**src/rtl/color_event_tracker.sv**
```systemverilog
// color_event_tracker: synchronizes and debounces the detector color code, numbers node events,
// queues them in a FWFT FIFO and, when COLOR_EVT_LED_EN is defined, drives a timed RGB indicator.
module color_event_tracker #(
    parameter int STABLE_CYCLES   = 4000,
    parameter int LED_HOLD_CYCLES = 1000000,
    parameter int FIFO_DEPTH      = 4,
    parameter int NODE_W          = 5
) (
    input  logic              clk_1MHz,
    input  logic              reset,
    input  logic              en,
    input  logic [1:0]        color,
    input  logic              evt_ready,
    output logic              evt_valid,
    output logic [1:0]        evt_color,
    output logic [NODE_W-1:0] evt_node,
    output logic [2:0]        led_rgb,
    output logic              led_busy,
    output logic              overflow
);

    localparam int CNT_W   = $clog2(STABLE_CYCLES);
    localparam int PTR_W   = (FIFO_DEPTH > 1) ? $clog2(FIFO_DEPTH) : 1;
    localparam int FILL_W  = $clog2(FIFO_DEPTH + 1);
    localparam int ENTRY_W = 2 + NODE_W;

    generate
        if (STABLE_CYCLES < 2 || LED_HOLD_CYCLES < 1 || FIFO_DEPTH < 1 ||
            (FIFO_DEPTH & (FIFO_DEPTH - 1)) != 0 || NODE_W < 1) begin : gBadParams
            $error("color_event_tracker: illegal parameter set");
        end
    endgenerate

    logic [1:0] colorMeta_q, colorSync_q;
    logic       enMeta_q, enSync_q;

    always_ff @(posedge clk_1MHz or posedge reset) begin
        if (reset) begin
            colorMeta_q <= 2'd0;
            colorSync_q <= 2'd0;
            enMeta_q    <= 1'b0;
            enSync_q    <= 1'b0;
        end else begin
            colorMeta_q <= color;
            colorSync_q <= colorMeta_q;
            enMeta_q    <= en;
            enSync_q    <= enMeta_q;
        end
    end

    logic [1:0]        cand_q, cand_d;
    logic [CNT_W-1:0]  cnt_q, cnt_d;
    logic [1:0]        stable_q, stable_d;
    logic [1:0]        last_q, last_d;
    logic [NODE_W-1:0] node_q, node_d;
    logic              evtFire;

    always_comb begin
        cand_d   = cand_q;
        cnt_d    = cnt_q;
        stable_d = stable_q;
        if (colorSync_q != cand_q) begin
            cand_d = colorSync_q;
            cnt_d  = '0;
        end else if (cnt_q < CNT_W'(STABLE_CYCLES - 1)) begin
            cnt_d = cnt_q + 1'b1;
        end else begin
            stable_d = cand_q;
        end
    end

    // The event looks at the filter's next value so it fires on the same edge stable updates;
    // a return to "none" leaves last alone, so red->none->red reports red only once.
    always_comb begin
        evtFire = enSync_q && (stable_d != 2'd0) && (stable_d != last_q);
        last_d  = last_q;
        if (!enSync_q) begin
            last_d = 2'd0;
        end else if (evtFire) begin
            last_d = stable_d;
        end
        node_d = evtFire ? node_q + 1'b1 : node_q;
    end

    always_ff @(posedge clk_1MHz or posedge reset) begin
        if (reset) begin
            cand_q   <= 2'd0;
            cnt_q    <= '0;
            stable_q <= 2'd0;
            last_q   <= 2'd0;
            node_q   <= '0;
        end else begin
            cand_q   <= cand_d;
            cnt_q    <= cnt_d;
            stable_q <= stable_d;
            last_q   <= last_d;
            node_q   <= node_d;
        end
    end

    logic [ENTRY_W-1:0] mem_q [FIFO_DEPTH];
    logic [PTR_W-1:0]   rdPtr_q, rdPtr_d, wrPtr_q, wrPtr_d;
    logic [FILL_W-1:0]  fill_q, fill_d;
    logic               overflow_q, overflow_d;
    logic               fifoFull, doPop, doPush;
    logic [ENTRY_W-1:0] headEntry;

    function automatic logic [PTR_W-1:0] nextPtr(input logic [PTR_W-1:0] p);
        return (p == PTR_W'(FIFO_DEPTH - 1)) ? '0 : p + 1'b1;
    endfunction

    assign fifoFull  = (fill_q == FILL_W'(FIFO_DEPTH));
    assign evt_valid = (fill_q != '0);
    assign doPop     = evt_valid && evt_ready;
    // A pop in the same cycle frees the slot, so a full FIFO still accepts the event.
    assign doPush    = evtFire && (!fifoFull || doPop);

    always_comb begin
        rdPtr_d    = rdPtr_q;
        wrPtr_d    = wrPtr_q;
        fill_d     = fill_q;
        overflow_d = overflow_q || (evtFire && fifoFull && !doPop);
        if (doPush) begin
            wrPtr_d = nextPtr(wrPtr_q);
        end
        if (doPop) begin
            rdPtr_d = nextPtr(rdPtr_q);
        end
        unique case ({doPush, doPop})
            2'b10:   fill_d = fill_q + 1'b1;
            2'b01:   fill_d = fill_q - 1'b1;
            default: fill_d = fill_q;
        endcase
    end

    always_ff @(posedge clk_1MHz or posedge reset) begin
        if (reset) begin
            rdPtr_q    <= '0;
            wrPtr_q    <= '0;
            fill_q     <= '0;
            overflow_q <= 1'b0;
        end else begin
            rdPtr_q    <= rdPtr_d;
            wrPtr_q    <= wrPtr_d;
            fill_q     <= fill_d;
            overflow_q <= overflow_d;
        end
    end

    always_ff @(posedge clk_1MHz) begin
        if (doPush) begin
            mem_q[wrPtr_q] <= {stable_d, node_q};
        end
    end

    assign headEntry = mem_q[rdPtr_q];
    assign evt_color = evt_valid ? headEntry[ENTRY_W-1 -: 2] : 2'd0;
    assign evt_node  = evt_valid ? headEntry[NODE_W-1:0] : '0;
    assign overflow  = overflow_q;

`ifdef COLOR_EVT_LED_EN
    localparam int TMR_W = (LED_HOLD_CYCLES > 1) ? $clog2(LED_HOLD_CYCLES) : 1;

    typedef enum logic {
        LED_IDLE,
        LED_HOLD
    } ledState_e;

    ledState_e        ledState_q, ledState_d;
    logic [TMR_W-1:0] ledTimer_q, ledTimer_d;
    logic [1:0]       ledColor_q, ledColor_d;

    always_ff @(posedge clk_1MHz or posedge reset) begin
        if (reset) begin
            ledState_q <= LED_IDLE;
            ledTimer_q <= '0;
            ledColor_q <= 2'd0;
        end else begin
            ledState_q <= ledState_d;
            ledTimer_q <= ledTimer_d;
            ledColor_q <= ledColor_d;
        end
    end

    // A new event always wins, restarting the hold with its own color.
    always_comb begin
        ledState_d = ledState_q;
        ledTimer_d = ledTimer_q;
        ledColor_d = ledColor_q;
        if (evtFire) begin
            ledState_d = LED_HOLD;
            ledTimer_d = TMR_W'(LED_HOLD_CYCLES - 1);
            ledColor_d = stable_d;
        end else if (ledState_q == LED_HOLD) begin
            if (ledTimer_q == '0) begin
                ledState_d = LED_IDLE;
            end else begin
                ledTimer_d = ledTimer_q - 1'b1;
            end
        end
    end

    always_comb begin
        led_rgb  = 3'b000;
        led_busy = 1'b0;
        if (ledState_q == LED_HOLD) begin
            led_busy = 1'b1;
            case (ledColor_q)
                2'd1:    led_rgb = 3'b100;
                2'd2:    led_rgb = 3'b010;
                2'd3:    led_rgb = 3'b001;
                default: led_rgb = 3'b000;
            endcase
        end
    end
`else
    assign led_rgb  = 3'b000;
    assign led_busy = 1'b0;
`endif

endmodule
```
**config.mk**
```make
export PLATFORM = ihp-sg13g2
export DESIGN_NAME = color_event_tracker
export DESIGN_NICKNAME = d
export VERILOG_FILES = /design/src/rtl/color_event_tracker.sv
export SDC_FILE = /design/constraint.sdc
export NUM_CORES = 1
export LEC_CHECK = 0
export BUFFER_PORTS_ARGS = -buffer_cell sg13g2_buf_1
export CAP_MARGIN = 20
export CORE_MARGIN = 22
export CORE_UTILIZATION = 47
export CTS_BUF_LIST = sg13g2_buf_16
export DETAILED_ROUTE_END_ITERATION = 10
export PLACE_DENSITY = 0.64
export SLEW_MARGIN = 10
export SYNTH_ARGS = -nofsm -noshare
export SYNTH_HDL_FRONTEND = slang
export SYNTH_SLANG_ARGS = --single-unit
export TNS_END_PERCENT = 20
```
**constraint.sdc**
```tcl
create_clock -name clk_1MHz -period 4.5 [get_ports clk_1MHz]
set_clock_uncertainty 0.1 [all_clocks]
set_input_delay 0.9 -clock clk_1MHz [delete_from_list [all_inputs] [get_ports clk_1MHz]]
set_output_delay 0.9 -clock clk_1MHz [all_outputs]
set_load 0.01 [all_outputs]
```
**ihp-sg13g2_excerpts/config.mk**
```make
# From ihp-sg13g2/config.mk (excerpt)
# The design's config.mk overrides what is set with ?=.
export DONT_USE_CELLS += \
sg13g2_lgcp_1 \
sg13g2_sighold \
sg13g2_slgcp_1 \
sg13g2_dfrbp_2
export CORE_MARGIN ?= 17.5
export PLACE_DENSITY ?= 0.65
export MIN_ROUTING_LAYER    ?= Metal2
export MAX_ROUTING_LAYER    ?= Metal5
```
**ihp-sg13g2_excerpts/tech.lef**
```lef
# From ihp-sg13g2/lef/sg13g2_tech.lef (excerpt)
LAYER Metal2
  TYPE ROUTING ;
  DIRECTION VERTICAL ;
  PITCH 0.48 ;
  WIDTH 0.20 ;
END Metal2
LAYER Metal3
  TYPE ROUTING ;
  DIRECTION HORIZONTAL ;
  PITCH 0.42 ;
  WIDTH 0.20 ;
END Metal3
LAYER Metal4
  TYPE ROUTING ;
  DIRECTION VERTICAL ;
  PITCH 0.48 ;
  WIDTH 0.20 ;
END Metal4
LAYER Metal5
  TYPE ROUTING ;
  DIRECTION HORIZONTAL ;
  PITCH 0.42 ;
  WIDTH 0.20 ;
END Metal5
# From ihp-sg13g2/lef/sg13g2_stdcell.lef (excerpt)
SITE CoreSite
  CLASS CORE ;
  SIZE 0.48 BY 3.78 ;
END CoreSite
```
**ihp-sg13g2_excerpts/setRC.tcl**
```tcl
# From ihp-sg13g2/setRC.tcl (excerpt)
# kohm/um and pF/um, for estimates until the routed wires are extracted.
set_layer_rc -layer Metal2 -resistance 2.53519E-03 -capacitance 1.69121E-04
set_layer_rc -layer Metal3 -resistance 1.54329E-03 -capacitance 1.82832E-04
set_layer_rc -layer Metal4 -resistance 6.31424E-04 -capacitance 1.66454E-04
set_layer_rc -layer Metal5 -resistance 6.84051E-04 -capacitance 8.57431E-05
set_wire_rc -signal -resistance 2.07259E-03 -capacitance 1.73072E-04
set_wire_rc -clock -resistance 2.48603E-03 -capacitance 1.44812E-04
```
**ihp-sg13g2_excerpts/cells.lib**
```liberty
/* An excerpt, not the whole library; the values are those that the flow read. It holds, for a
   selection of cell families, the type with the most instances after synthesis of the first run. It
   also covers part of the worst setup path after synthesis of the first run. Delay tables are given
   for some arcs of that path. Everything else is left out. */
/* ihp-sg13g2/lib/sg13g2_stdcell_typ_1p20V_25C.lib */
library (sg13g2_stdcell_typ_1p20V_25C) {
  delay_model : table_lookup;
  capacitive_load_unit (1,pf);
  leakage_power_unit : "1pW";
  time_unit : "1ns";
  voltage_unit : "1V";
  input_threshold_pct_fall : 50;
  input_threshold_pct_rise : 50;
  nom_temperature : 25;
  nom_voltage : 1.2;
  output_threshold_pct_fall : 50;
  output_threshold_pct_rise : 50;
  slew_lower_threshold_pct_fall : 20;
  slew_lower_threshold_pct_rise : 20;
  slew_upper_threshold_pct_fall : 80;
  slew_upper_threshold_pct_rise : 80;
  operating_conditions (sg13g2_stdcell_typ_1p20V_25C) {
    process : 1;
    temperature : 25;
    voltage : 1.2;
  }
  lu_table_template (TIMING_DELAY_7x7ds1) {
    variable_1 : input_net_transition;
    variable_2 : total_output_net_capacitance;
  }
  cell (sg13g2_and2_1) {
    area : 9.072;
    pin (X) {
      direction : "output";
      function : "(A*B)";
      timing () {
        related_pin : "B";
        timing_sense : positive_unate;
        timing_type : combinational;
        cell_fall (TIMING_DELAY_7x7ds1) {
          index_1 ("0.0186, 0.0966, 0.174, 0.3294, 0.6408, 1.263, 2.5074");
          index_2 ("0.001, 0.0234, 0.039, 0.0648, 0.108, 0.18, 0.3");
          values ( \
            "0.0614448, 0.117965, 0.153018, 0.210706, 0.306659, 0.466508, 0.732921", \
            "0.0973659, 0.155017, 0.190214, 0.247848, 0.344, 0.503835, 0.770086", \
            "0.120862, 0.179861, 0.215178, 0.272913, 0.36892, 0.528953, 0.795142", \
            "0.154212, 0.216689, 0.252002, 0.309939, 0.406068, 0.566132, 0.832455", \
            "0.199945, 0.269128, 0.304506, 0.362277, 0.458214, 0.618285, 0.88465", \
            "0.256306, 0.336777, 0.373573, 0.431159, 0.526749, 0.68673, 0.952606", \
            "0.325908, 0.424188, 0.463893, 0.524454, 0.62005, 0.77953, 1.04597" \
          );
        }
      }
    }
    pin (A) {
      direction : "input";
      capacitance : 0.00254256;
      rise_capacitance : 0.00254437;
      fall_capacitance : 0.00254074;
    }
    pin (B) {
      direction : "input";
      capacitance : 0.00253612;
      rise_capacitance : 0.0025895;
      fall_capacitance : 0.00248274;
    }
  }
  cell (sg13g2_dfrbpq_1) {
    area : 48.9888;
    cell_leakage_power : 510.516;
    pin (Q) {
      direction : "output";
      function : "IQ";
      timing () {
        related_pin : "CLK";
        timing_sense : non_unate;
        timing_type : rising_edge;
        cell_rise (TIMING_DELAY_7x7ds1) {
          index_1 ("0.0186, 0.0966, 0.174, 0.3294, 0.6408, 1.263, 2.5074");
          index_2 ("0.001, 0.0234, 0.039, 0.0648, 0.108, 0.18, 0.3");
          values ( \
            "0.156312, 0.221556, 0.264872, 0.336742, 0.456284, 0.655461, 0.98727", \
            "0.193883, 0.259702, 0.303134, 0.374646, 0.494267, 0.693571, 1.02603", \
            "0.219552, 0.28525, 0.328671, 0.400172, 0.519756, 0.718981, 1.05283", \
            "0.258003, 0.323679, 0.367198, 0.438686, 0.558207, 0.75734, 1.0894", \
            "0.313349, 0.378983, 0.422406, 0.494019, 0.613563, 0.812697, 1.14462", \
            "0.389671, 0.455303, 0.498808, 0.570266, 0.689911, 0.889149, 1.22102", \
            "0.492522, 0.55849, 0.601935, 0.673454, 0.793027, 0.992345, 1.32417" \
          );
        }
      }
    }
    pin (CLK) {
      direction : "input";
      capacitance : 0.00276968;
      rise_capacitance : 0.00296935;
      fall_capacitance : 0.00253673;
    }
    pin (D) {
      direction : "input";
      capacitance : 0.00141962;
      rise_capacitance : 0.00140953;
      fall_capacitance : 0.00142972;
    }
    pin (RESET_B) {
      direction : "input";
      capacitance : 0.00508666;
      rise_capacitance : 0.00509659;
      fall_capacitance : 0.00507838;
    }
    ff (IQ,IQN) {
      clear : "RESET_B'";
      clocked_on : "CLK";
      next_state : "D";
    }
  }
  cell (sg13g2_inv_1) {
    area : 5.4432;
    cell_leakage_power : 63.0032;
    pin (Y) {
      direction : "output";
      function : "!(A)";
    }
    pin (A) {
      direction : "input";
      capacitance : 0.00286745;
      rise_capacitance : 0.0029192;
      fall_capacitance : 0.00281571;
    }
  }
  cell (sg13g2_mux2_1) {
    area : 18.144;
    cell_leakage_power : 246.339;
    pin (X) {
      direction : "output";
      function : "(!S*A0)+(S*A1)";
    }
    pin (A0) {
      direction : "input";
      capacitance : 0.00278055;
      rise_capacitance : 0.00282301;
      fall_capacitance : 0.00273808;
    }
    pin (A1) {
      direction : "input";
      capacitance : 0.00288461;
      rise_capacitance : 0.0029269;
      fall_capacitance : 0.00284232;
    }
    pin (S) {
      direction : "input";
      capacitance : 0.00505031;
      rise_capacitance : 0.00509659;
      fall_capacitance : 0.00500403;
    }
  }
  cell (sg13g2_nor2_1) {
    area : 7.2576;
    cell_leakage_power : 82.9235;
    pin (Y) {
      direction : "output";
      function : "!(A+B)";
    }
    pin (A) {
      direction : "input";
      capacitance : 0.00304068;
      rise_capacitance : 0.00301218;
      fall_capacitance : 0.00306918;
    }
    pin (B) {
      direction : "input";
      capacitance : 0.00291906;
      rise_capacitance : 0.00299277;
      fall_capacitance : 0.00284534;
    }
  }
  cell (sg13g2_xnor2_1) {
    area : 14.5152;
    cell_leakage_power : 194.767;
    pin (Y) {
      direction : "output";
      function : "!(A^B)";
    }
    pin (A) {
      direction : "input";
      capacitance : 0.00562179;
      rise_capacitance : 0.00565498;
      fall_capacitance : 0.0055886;
    }
    pin (B) {
      direction : "input";
      capacitance : 0.00508831;
      rise_capacitance : 0.00510961;
      fall_capacitance : 0.00506701;
    }
  }
}
```
Use of the excerpt's cells after synthesis of the first run
Instances and area
  dfrbpq_1: number 65, total area 3184.3 um2
  mux2_1: number 29, total area 526.2 um2
  nor2_1: number 16, total area 116.1 um2
  inv_1: number 15, total area 81.6 um2
  xnor2_1: number 14, total area 203.2 um2
  and2_1: number 12, total area 108.9 um2
  types not in the excerpt (25): number 100, total area 1201.1 um2
  total: number 251, total area 5421.4 um2

Cell delays on the worst setup path before layout of the first run
No wires, ideal clock.
Launch
  kind: reg-to-output
  clock arrival at the launching flip-flop: 0.0000 ns
Arc by arc
  dfrbpq_1: timing arc CLK to Q, transitions rise to rise, input slew 0.0000 ns, output load 0.0023 pF, arc delay 0.1511 ns
  buf_1: timing arc A to X, transitions rise to rise, input slew 0.0221 ns, output load 0.0774 pF, arc delay 0.2674 ns
  mux4_1: timing arc S0 to X, transitions rise to fall, input slew 0.3216 ns, output load 0.0025 pF, arc delay 0.3003 ns
  and2_1: timing arc B to X, transitions fall to fall, input slew 0.0427 ns, output load 0.0100 pF, arc delay 0.0954 ns
At the end point
  arrival time: 0.8142 ns
  data required time: 3.5000 ns
  slack: 2.6858 ns

==> flow_summary.yaml, run 1 <==
clock_network:
  clock_latency_ps: 210
  clk_pin_slew_ps: 20
  cts_tree: "done"
  postCtsSetupBuffers: 0
  cts_buffers: 17
  cts_buffer_depth: 2
  cts_num_sinks: 65
  cts_resized: 0
  htreeDepth: 4
  cts-root-buf: "buf_16"
  holdBufCountCts: 0
yosys:
  synth.top_cell.area_share_pct: 58.7
  synth_cell_types: 31
  synth.ff_latch_count: 65
  netlist_area_um2: 5420
  syn_inst: 251
  yosys.area.top_type: "dfrbpq_1"
  synth.avg_cell_area_um2: 21.6
  ys.flop_type: "dfrbpq_1"
  synthTopCellsByArea: "dfrbpq_1 (59%), mux2_1 (9.7%), mux4_1 (4.9%), xnor2_1 (3.7%), nor2_1 (2.1%)"
  seq_area_frac_synth_pct: 58.7
  yosys_warnings: 1
setup_path:
  path_class: "flop to output pin"
  crit_top_cell: "buf_1"
  crit_path_start_kind: "flop"
  max_stage_delay_ps: 310
  path_cells: "buf_1, mux4_1, and2_1, buf_1"
  required_ps: 3500
  cp_top_family: "buffers and inverters"
  slowest_stage: "mux4_1"
  end_kind: "output pin"
  crit_fanout: 5
  critical_path_buf_inv_count: 2
  arrival_ps: 1260
pwr:
  ir_worst_vdd_mv: 1.96
  p_sw_share_pct: 16.8
  clock_power_share_pct: 44.0
  leakagePower_nw: 341
  finalPower_w: 0.00174
  p_seq_share_pct: 48.2
  p_sw_w: 0.000292
  pwr_density_cell_nw_per_um2: 265
  comb_power_share_pct: 7.8
  p_int_w: 0.00145
final_layout:
  nNetsFinal: 319
  diodes: 0
  layout_common_cells: "dfrbpq_1 (65), inv_1 (30), mux2_1 (29)"
  stdcell_count: 326
  area.growth.synth_to_final_pct: 21.3
  fill_cells: 574
  multiInputGateArea_um2: 2050
  drive_gt1_share_pct: 6.75
  regArea_um2: 3180
  final_common_cell: "dfrbpq_1"
sta:
  fanout_violations: 1
  fin_crit_sh_pct: 50.3
  worst_slew_pin_slew_ps: 440
  finalHoldViolCount: 0
  fin_tns_setup_ps: 0
  max_freq_mhz: 442
  slew_headroom_pct: 82.5
  rsz0062_at_grt: "false"
  whs_ps: 90.2
  period_needed_ps: 2260
  setup_viol: 0
  slew_viol_final: 0
placement:
  dp_hpwl_mm: 5.51
  dp.cells: 294
  portBuffers: 14
  place.gp.congestion: 0.474
global_routing:
  use_metal3_pct: 7.98
  metal4_usage_pct: 0
  grt_pass1_vias: 1993
  antenna_found_initial: 0
  overflow: 0
  grt_use_total_pct: 4.97
  grt_max_degree: 17
  metal2_usage_pct: 12.4
  grt_pass1_wl_mm: 12.7
  top_usage_layer: "Metal2"
route:
  ant_nets: 0
  routed_wl_mm: 7.69
  vias: 1900
  avgRoutedWirePerCell_um: 23.6
  viasPerCell: 5.83
  drc: 0
  dr.pass1.iters: 4
  drtIter0Drc: 65
run:
  drv_cap: 0
floorplan:
  die_w_um: 151
  core_um2: 11300
  die_area_um2: 22900
  tap_cells: 0
  die-height_um: 151
  io_pins: 19
  rows: 28
  start_util_pct: 47.9
status:
  violations: "max-fanout violations"
  status: "complete, but fails checks"
hold_path:
  hold_path.class: "flop to flop"
power by group through the flow:
stage	Combinational [W]	Clock, W	Sequential, W
6_report	0.000136	0.000766	0.000839
5_1_grt	0.000147	0.000799	0.000843
4_1_cts	0.000138	0.000776	0.000840
3_5_place_dp	0.000138	0	0.000845
3_3_place_gp	0.000137	0	0.000845
2_1_floorplan	0.000126	0	0.000823
through the flow:
stage	setup WS, ps	instance area [um2]	util (%)
floorplan	2650	5640	-
global placement	2330	5720	50.5
detailed placement	2300	5720	50.5
CTS	2210	6580	58.1
global route	2150	6580	58.1
finish	2240	6580	58.1
cell type report:
class / instances / share of cell area [%]
flip-flops and latches: 65 / 48.4
repair buffers: 24 / 2.65
multi-input cells: 158 / 31.2
inverters: 15 / 1.24
tie cells: 32 / 3.53
clock inverters: 15 / 1.24
clock buffers: 17 / 11.7
logic make-up (layout without fill, tap and decap cells):
kind of cell / Yosys count / count (layout) / synth area share [%]
other cells: 2 / 32 / 0.268
buf+inv: 26 / 71 / 3.15
flops: 65 / 65 / 58.7
simple gates: 79 / 79 / 13.5
xor+xnor: 20 / 20 / 5.35
mux: 36 / 36 / 14.6
compound gates: 23 / 23 / 4.35
cell usage after synthesis (2+ instances only):
cell and number:
dfrbpq_1 65, mux2_1 29, nor2_1 16, inv_1 15, xnor2_1 14, nand2_1 13
and2_1 12, nand3_1 11, o21ai_1 11, buf_1 9, mux4_1 7, a21oi_1 6
xor2_1 6, nand4_1 5, and4_1 4, nor3_1 4, nor3_2 4, a221oi_1 3
nand2b_1 3, nor2b_1 2, or2_1 2
registers in the layout, indices dropped and copies added (netlist names):
register and flops:
colorMeta_q 2, fill_q 3, wrPtr_q 2, stable_q 2
enSync_q 1, cnt_q 12, overflow 1, last_q 2
enMeta_q 1, node_q 5, cand_q 2, mem_q 28
colorSync_q 2, rdPtr_q 2
metal layers:
| metal | routed length [um] | vias to the layer above |
|---|---|---|
| Metal1 | - | 1034 |
| Metal2 | 4140 | 853 |
| Metal3 | 3520 | 13 |
| Metal4 | 31 | 0 |
| Metal5 | 0 | - |
worst paths after layout:
kind	cells past startpoint	to	slack, ps	from
hold reg to reg	0	colorSync_q[0]$_DFF_PP0_	90	colorMeta_q[0]$_DFF_PP0_
min in group asynchronous	2	colorMeta_q[1]$_DFF_PP0_	920	reset
setup / recovery	4	evt_color[0]	2240	rdPtr_q[0]$_DFFE_PP0P_
setup reg to reg	8	mem_q[1][1]$_DFFE_PP_	2390	cnt_q[0]$_DFFE_PP0P_
hold / removal	0	colorSync_q[0]$_DFF_PP0_	90	colorMeta_q[0]$_DFF_PP0_
max in group asynchronous	4	wrPtr_q[0]$_DFFE_PP0P_	2880	reset
Power figures use the tool's default switching activity.
==> run 2: changes to the inputs <==
==> constraint.sdc (replaced) <==
create_clock -name clk_1MHz -period 2.1 [get_ports clk_1MHz]
set_clock_uncertainty 0.1 [all_clocks]
set_input_delay 0.42 -clock clk_1MHz [delete_from_list [all_inputs] [get_ports clk_1MHz]]
set_output_delay 0.42 -clock clk_1MHz [all_outputs]
set_load 0.01 [all_outputs]
==> run 2 against run 1 <==
Highest routed layer is now Metal5. Critical path type is now flop to flop. Largest cell class unchanged. Register-to-register slack worse by 2200 ps. Die area did not move. Cell count grew 2.1%. The flow still finishes with violations (max-fanout violations). Non-clock buffer count is 7 higher. Largest power group unchanged. First-iteration DRC count rose by 69%. Global-route usage grew 0.16 points. Clock power is 110% higher.
==> flow_summary.yaml, run 2 (same netlist as run 1, synthesis figures left out) <==
sta:
  worst_slew_pin_slew_ps: 367
  period_needed_ps: 1930
  rsz0062_at_grt: "false"
  fanout_violations: 1
  fin_tns_setup_ps: 0
  slew_headroom_pct: 85.4
  max_freq_mhz: 519
  fin_crit_sh_pct: 91.8
  finalHoldViolCount: 0
  slew_viol_final: 0
  setup_viol: 0
global_routing:
  use_metal3_pct: 8.28
  top_usage_layer: "Metal2"
  grt_use_total_pct: 5.13
  grt_pass1_wl_mm: 13.2
  antenna_found_initial: 0
  metal2_usage_pct: 12.8
  grt_pass1_vias: 2121
  overflow: 0
  metal4_usage_pct: 0
  grt_max_degree: 17
final_layout:
  diodes: 0
  top_register: "mem_q"
  largest_reg_flops: 28
  drive_gt1_share_pct: 7.21
  stdcell_area_um2: 6630
  final_common_cell: "dfrbpq_1"
  area.growth.synth_to_final_pct: 22.3
  final_core_util_pct: 58.5
  largestRegisters: "mem_q (28), cnt_q (12), node_q (5)"
  layout_common_cells: "dfrbpq_1 (65), inv_1 (30), mux2_1 (29), buf_1 (29), tiehi (28)"
  nNetsFinal: 326
setup_path:
  path_cells: "and4_1, a21o_2, nand4_1, a21oi_1, a22oi_1, or2_1, nor3_2, buf_2, mux2_1"
  path_class: "flop to flop"
  arrival_ps: 1910
  crit_fanout: 7
  crit_path_start_kind: "flop"
  r2r_slack_ps: 170
  end_kind: "flop"
  slowest_stage: "and4_1"
  required_ps: 2090
  max_stage_delay_ps: 220
  reg2reg_depth: 9
route:
  dr.pass1.iters: 4
  avgRoutedWirePerCell_um: 23.5
  route.metal4.wl_um: 84
  route.metal3.wl_mm: 3.51
  drtIter0Drc: 110
  routed_wl_mm: 7.81
  ant_nets: 0
  metal2Wirelength_mm: 4.21
  vias: 1901
  drc: 0
  viasPerCell: 5.71
pwr:
  pwr_density_cell_nw_per_um2: 563
  leakagePower_nw: 341
  ir_worst_vdd_mv: 6.16
clock_network:
  cts_resized: 0
  postCtsSetupBuffers: 0
  holdBufCountCts: 0
  htreeDepth: 4
  cts_buffers: 17
  clk_pin_slew_ps: 20
  clock_latency_ps: 210
  cts_tree: "done"
  cts_buffer_depth: 2
  cts_num_sinks: 65
  cts-root-buf: "buf_16"
status:
  violations: "max-fanout violations"
  status: "complete, but fails checks"
floorplan:
  rows: 28
  tap_cells: 0
  die_area_um2: 22900
  die_w_um: 151
  die-height_um: 151
  start_util_pct: 47.9
  core_um2: 11300
  io_pins: 19
run:
  drv_cap: 0
placement:
  portBuffers: 14
  dp_hpwl_mm: 5.70
  place.gp.congestion: 0.474
  place_area_um2: 5780
hold_path:
  holdPathStages: 0
  hold_path.class: "flop to flop"
run 2: changes by cell type in the layout (fill, tap and decap cells not counted):
cell   delta
buf_2     +2
buf_1     +5
run 2: cell type report:
class,count,area [um2]
fillers,561,4700
clock inverters,15,81.6
tie cells,32,232
multi-input cells,158,2050
repair buffers,31,229
clock buffers,17,771
flip-flops and latches,65,3180
inverters,15,81.6
run 2: worst paths after layout:
| kind | endpoint | from |
|---|---|---|
| setup / recovery | mem_q[2][0]$_DFFE_PP_ | cnt_q[0]$_DFFE_PP0P_ |
| hold / removal | colorSync_q[0]$_DFF_PP0_ | colorMeta_q[0]$_DFF_PP0_ |
| setup reg to reg | mem_q[2][0]$_DFFE_PP_ | cnt_q[0]$_DFFE_PP0P_ |
| hold reg to reg | colorSync_q[0]$_DFF_PP0_ | colorMeta_q[0]$_DFF_PP0_ |
| max in group asynchronous | stable_q[1]$_DFF_PP0_ | reset |
| min in group asynchronous | cnt_q[1]$_DFFE_PP0P_ | reset |
run 2: layer usage:
layer / vias to the layer above / share of wire [%]
Metal1: 1046 / -
Metal2: 827 / 54
Metal3: 26 / 45
Metal4: 2 / 1.1
Metal5: - / 0.051
run 2: critical path, delay by kind of cell, from the launching register on:
family                 cells  cell delay (ps)
and+or+nand+nor            4              740
AOI/OAI and AO/OA          3              390
muxes                      1              200
buffers and inverters      1              180
DFF                        1              200
run 2: power breakdown:
part | switching, W | total (W) | internal, W
Sequential | 0.0000752 | 0.00181 | 0.00174
Combinational | 0.0000998 | 0.000281 | 0.000181
Clock | 0.000452 | 0.00164 | 0.00119
Total | 0.000627 | 0.00373 | 0.00310
run 2: metrics by stage:
step	std cells	worst slack, ps	hold slack, ps	power (W)
6_report	333	173	90.4	0.00373
4_1_cts	333	207	90.7	0.00376
5_1_grt	333	22.5	94.1	0.00383
2_1_floorplan	281	373	83.6	0.00203
3_3_place_gp	301	300	83.7	0.00210
3_5_place_dp	301	236	84.2	0.00211
==> run 3: changes to the inputs <==
--- a/config.mk
+++ b/config.mk
@@ -8,10 +8,12 @@
 export BUFFER_PORTS_ARGS = -buffer_cell sg13g2_buf_1
 export CAP_MARGIN = 20
 export CORE_MARGIN = 22
-export CORE_UTILIZATION = 47
+export CORE_UTILIZATION = 55
 export CTS_BUF_LIST = sg13g2_buf_16
+export CTS_CLUSTER_SIZE = 5
 export DETAILED_ROUTE_END_ITERATION = 10
-export PLACE_DENSITY = 0.64
+export HOLD_SLACK_MARGIN = 0.12
+export PLACE_DENSITY = 0.73
 export SLEW_MARGIN = 10
 export SYNTH_ARGS = -nofsm -noshare
 export SYNTH_HDL_FRONTEND = slang
==> run 3 against run 2 <==
The flow still finishes with violations (max-fanout violations). Register-to-register slack got worse by 30 ps. Cell count rose by 2.4%. Highest routed layer is now Metal4. Critical path type unchanged. Clock power barely moved. Sequential cell count did not move. Routed wire length fell by 1.0%. Largest cell class unchanged. Global-route usage rose by 0.62 points. Non-clock buffer count rose by 8. Combinational power barely moved.
==> flow_summary.yaml, run 3 (same netlist as run 1, synthesis figures left out) <==
final_layout:
  drive_gt1_share_pct: 7.62
  regArea_um2: 3180
  diodes: 0
  final_common_cell: "dfrbpq_1"
  multiInputGateArea_um2: 2050
  nNetsFinal: 334
  largest_reg_flops: 28
  area.growth.synth_to_final_pct: 24.1
  largestRegisters: "mem_q (28), cnt_q (12), node_q (5)"
  layout_common_cells: "dfrbpq_1 (65), buf_1 (31), inv_1 (30)"
  fill_cells: 448
  top_register: "mem_q"
sta:
  worst_slew_pin_slew_ps: 367
  rsz0062_at_grt: "false"
  fin_tns_setup_ps: 0
  fin_ws_ps: 140
  setup_viol: 0
  finalHoldViolCount: 0
  slew_headroom_pct: 85.4
  slew_viol_final: 0
  fanout_violations: 1
  whs_ps: 118
  max_freq_mhz: 510
  fin_crit_sh_pct: 93.3
  period_needed_ps: 1960
status:
  status: "complete, but fails checks"
  violations: "max-fanout violations"
hold_path:
  holdPathStages: 0
  hp-start: "colorSync_q[0]$_DFF_PP0_"
  worstHoldEndpoint: "cand_q[0]$_DFFE_PP0P_"
  hold_path.class: "flop to flop"
setup_path:
  crit_path_start_kind: "flop"
  arrival_ps: 1950
  reg2reg_depth: 9
  r2r_slack_ps: 140
  crit_start: "cnt_q[0]$_DFFE_PP0P_"
  end_kind: "flop"
  crit_fanout: 6
  required_ps: 2090
  r2r-start: "cnt_q[0]$_DFFE_PP0P_"
  path_class: "flop to flop"
  timing.rr.end: "mem_q[3][4]$_DFFE_PP_"
floorplan:
  start_util_pct: 55.8
  core_um2: 9720
  rows: 26
  tap_cells: 0
  die_w_um: 143
  die_area_um2: 20500
  die-height_um: 143
  io_pins: 19
pwr:
  pwr_density_cell_nw_per_um2: 553
  leakagePower_nw: 233
  finalPower_w: 0.00372
  ir_worst_vdd_mv: 6.18
placement:
  pre_cts_ws_ps: 142
  dp_hpwl_mm: 5.47
  portBuffers: 14
  place.gp.congestion: 0.472
global_routing:
  grt_use_total_pct: 5.76
  grt_pass1_wl_mm: 12.7
  grt_max_degree: 17
  antenna_found_initial: 0
  overflow: 0
  grt_pass1_vias: 2051
route:
  route.metal3.wl_mm: 3.38
  viasPerCell: 5.64
  route.metal4.wl_um: 84
  dr.pass1.iters: 4
  vias: 1923
  metal2Wirelength_mm: 4.26
  ant_nets: 0
  routed_wl_mm: 7.73
  avgRoutedWirePerCell_um: 22.7
  drtIter0Drc: 89
  drc: 0
clock_network:
  cts_buffers: 17
  cts-root-buf: "buf_16"
  cts_num_sinks: 65
  htreeDepth: 4
  clock_latency_ps: 210
  cts_tree: "done"
  cts_resized: 0
  cts_buffer_depth: 2
  clk_pin_slew_ps: 20
run:
  drv_cap: 0
==> run 3: metrics by stage <==
stage	utilization [%]	cells	cell area (um2)
after CTS	69.1	339	6710
after detailed placement	59.6	303	5800
after global placement	59.6	303	5800
after global routing	69.2	341	6730
after floorplan	-	281	5640
final	69.2	341	6730
==> run 3: where the power goes <==
part	internal (W)	switching, W	total (W)
combinational	0.000185	0.0000975	0.000283
sequential	0.00174	0.0000734	0.00181
clock	0.00119	0.000444	0.00163
==> run 3: layer usage <==
metal   global-route usage, %  part of all wire, %
Metal5                      0                    0
Metal4                      0                  1.1
Metal3                   9.03                   44
Metal2                   14.7                   55
==> run 3: what timing repair did <==
action                                  4_1_cts  5_1_grt
setup buffers                                 0        2
endpoints found under the setup margin        0        3
hold endpoints to repair                      4        0
hold buffers                                  4        0
==> run 3: layout make-up <==
type	count	share of cell area (%)
Sequential cell	65	47.3
Multi-Input combinational cell	158	30.5
Clock buffer	17	11.5
Timing Repair Buffer	39	4.85
Tie cell	32	3.45
Clock inverter	15	1.21
Inverter	15	1.21
==> run 3: worst max-delay path by stage <==
stage	end	slack, ps	cells past startpoint
2_1_floorplan	mem_q[1][5]$_DFFE_PP_	370	9
3_3_place_gp	fill_q[1]$_DFFE_PP0P_	190	10
3_5_place_dp	fill_q[1]$_DFFE_PP0P_	140	10
4_1_cts	fill_q[1]$_DFFE_PP0P_	120	10
5_1_grt	fill_q[1]$_DFFE_PP0P_	5	11
6_report	mem_q[3][4]$_DFFE_PP_	140	9
==> run 3: critical path, stage by stage, from the launching register on <==
cell      delay [ps]
dfrbpq_1         200
and4_1           230
a21o_2           160
nand4_1          200
a21oi_1          120
a22oi_1          100
or2_1            210
nor3_2           200
buf_2            160
mux2_1           170
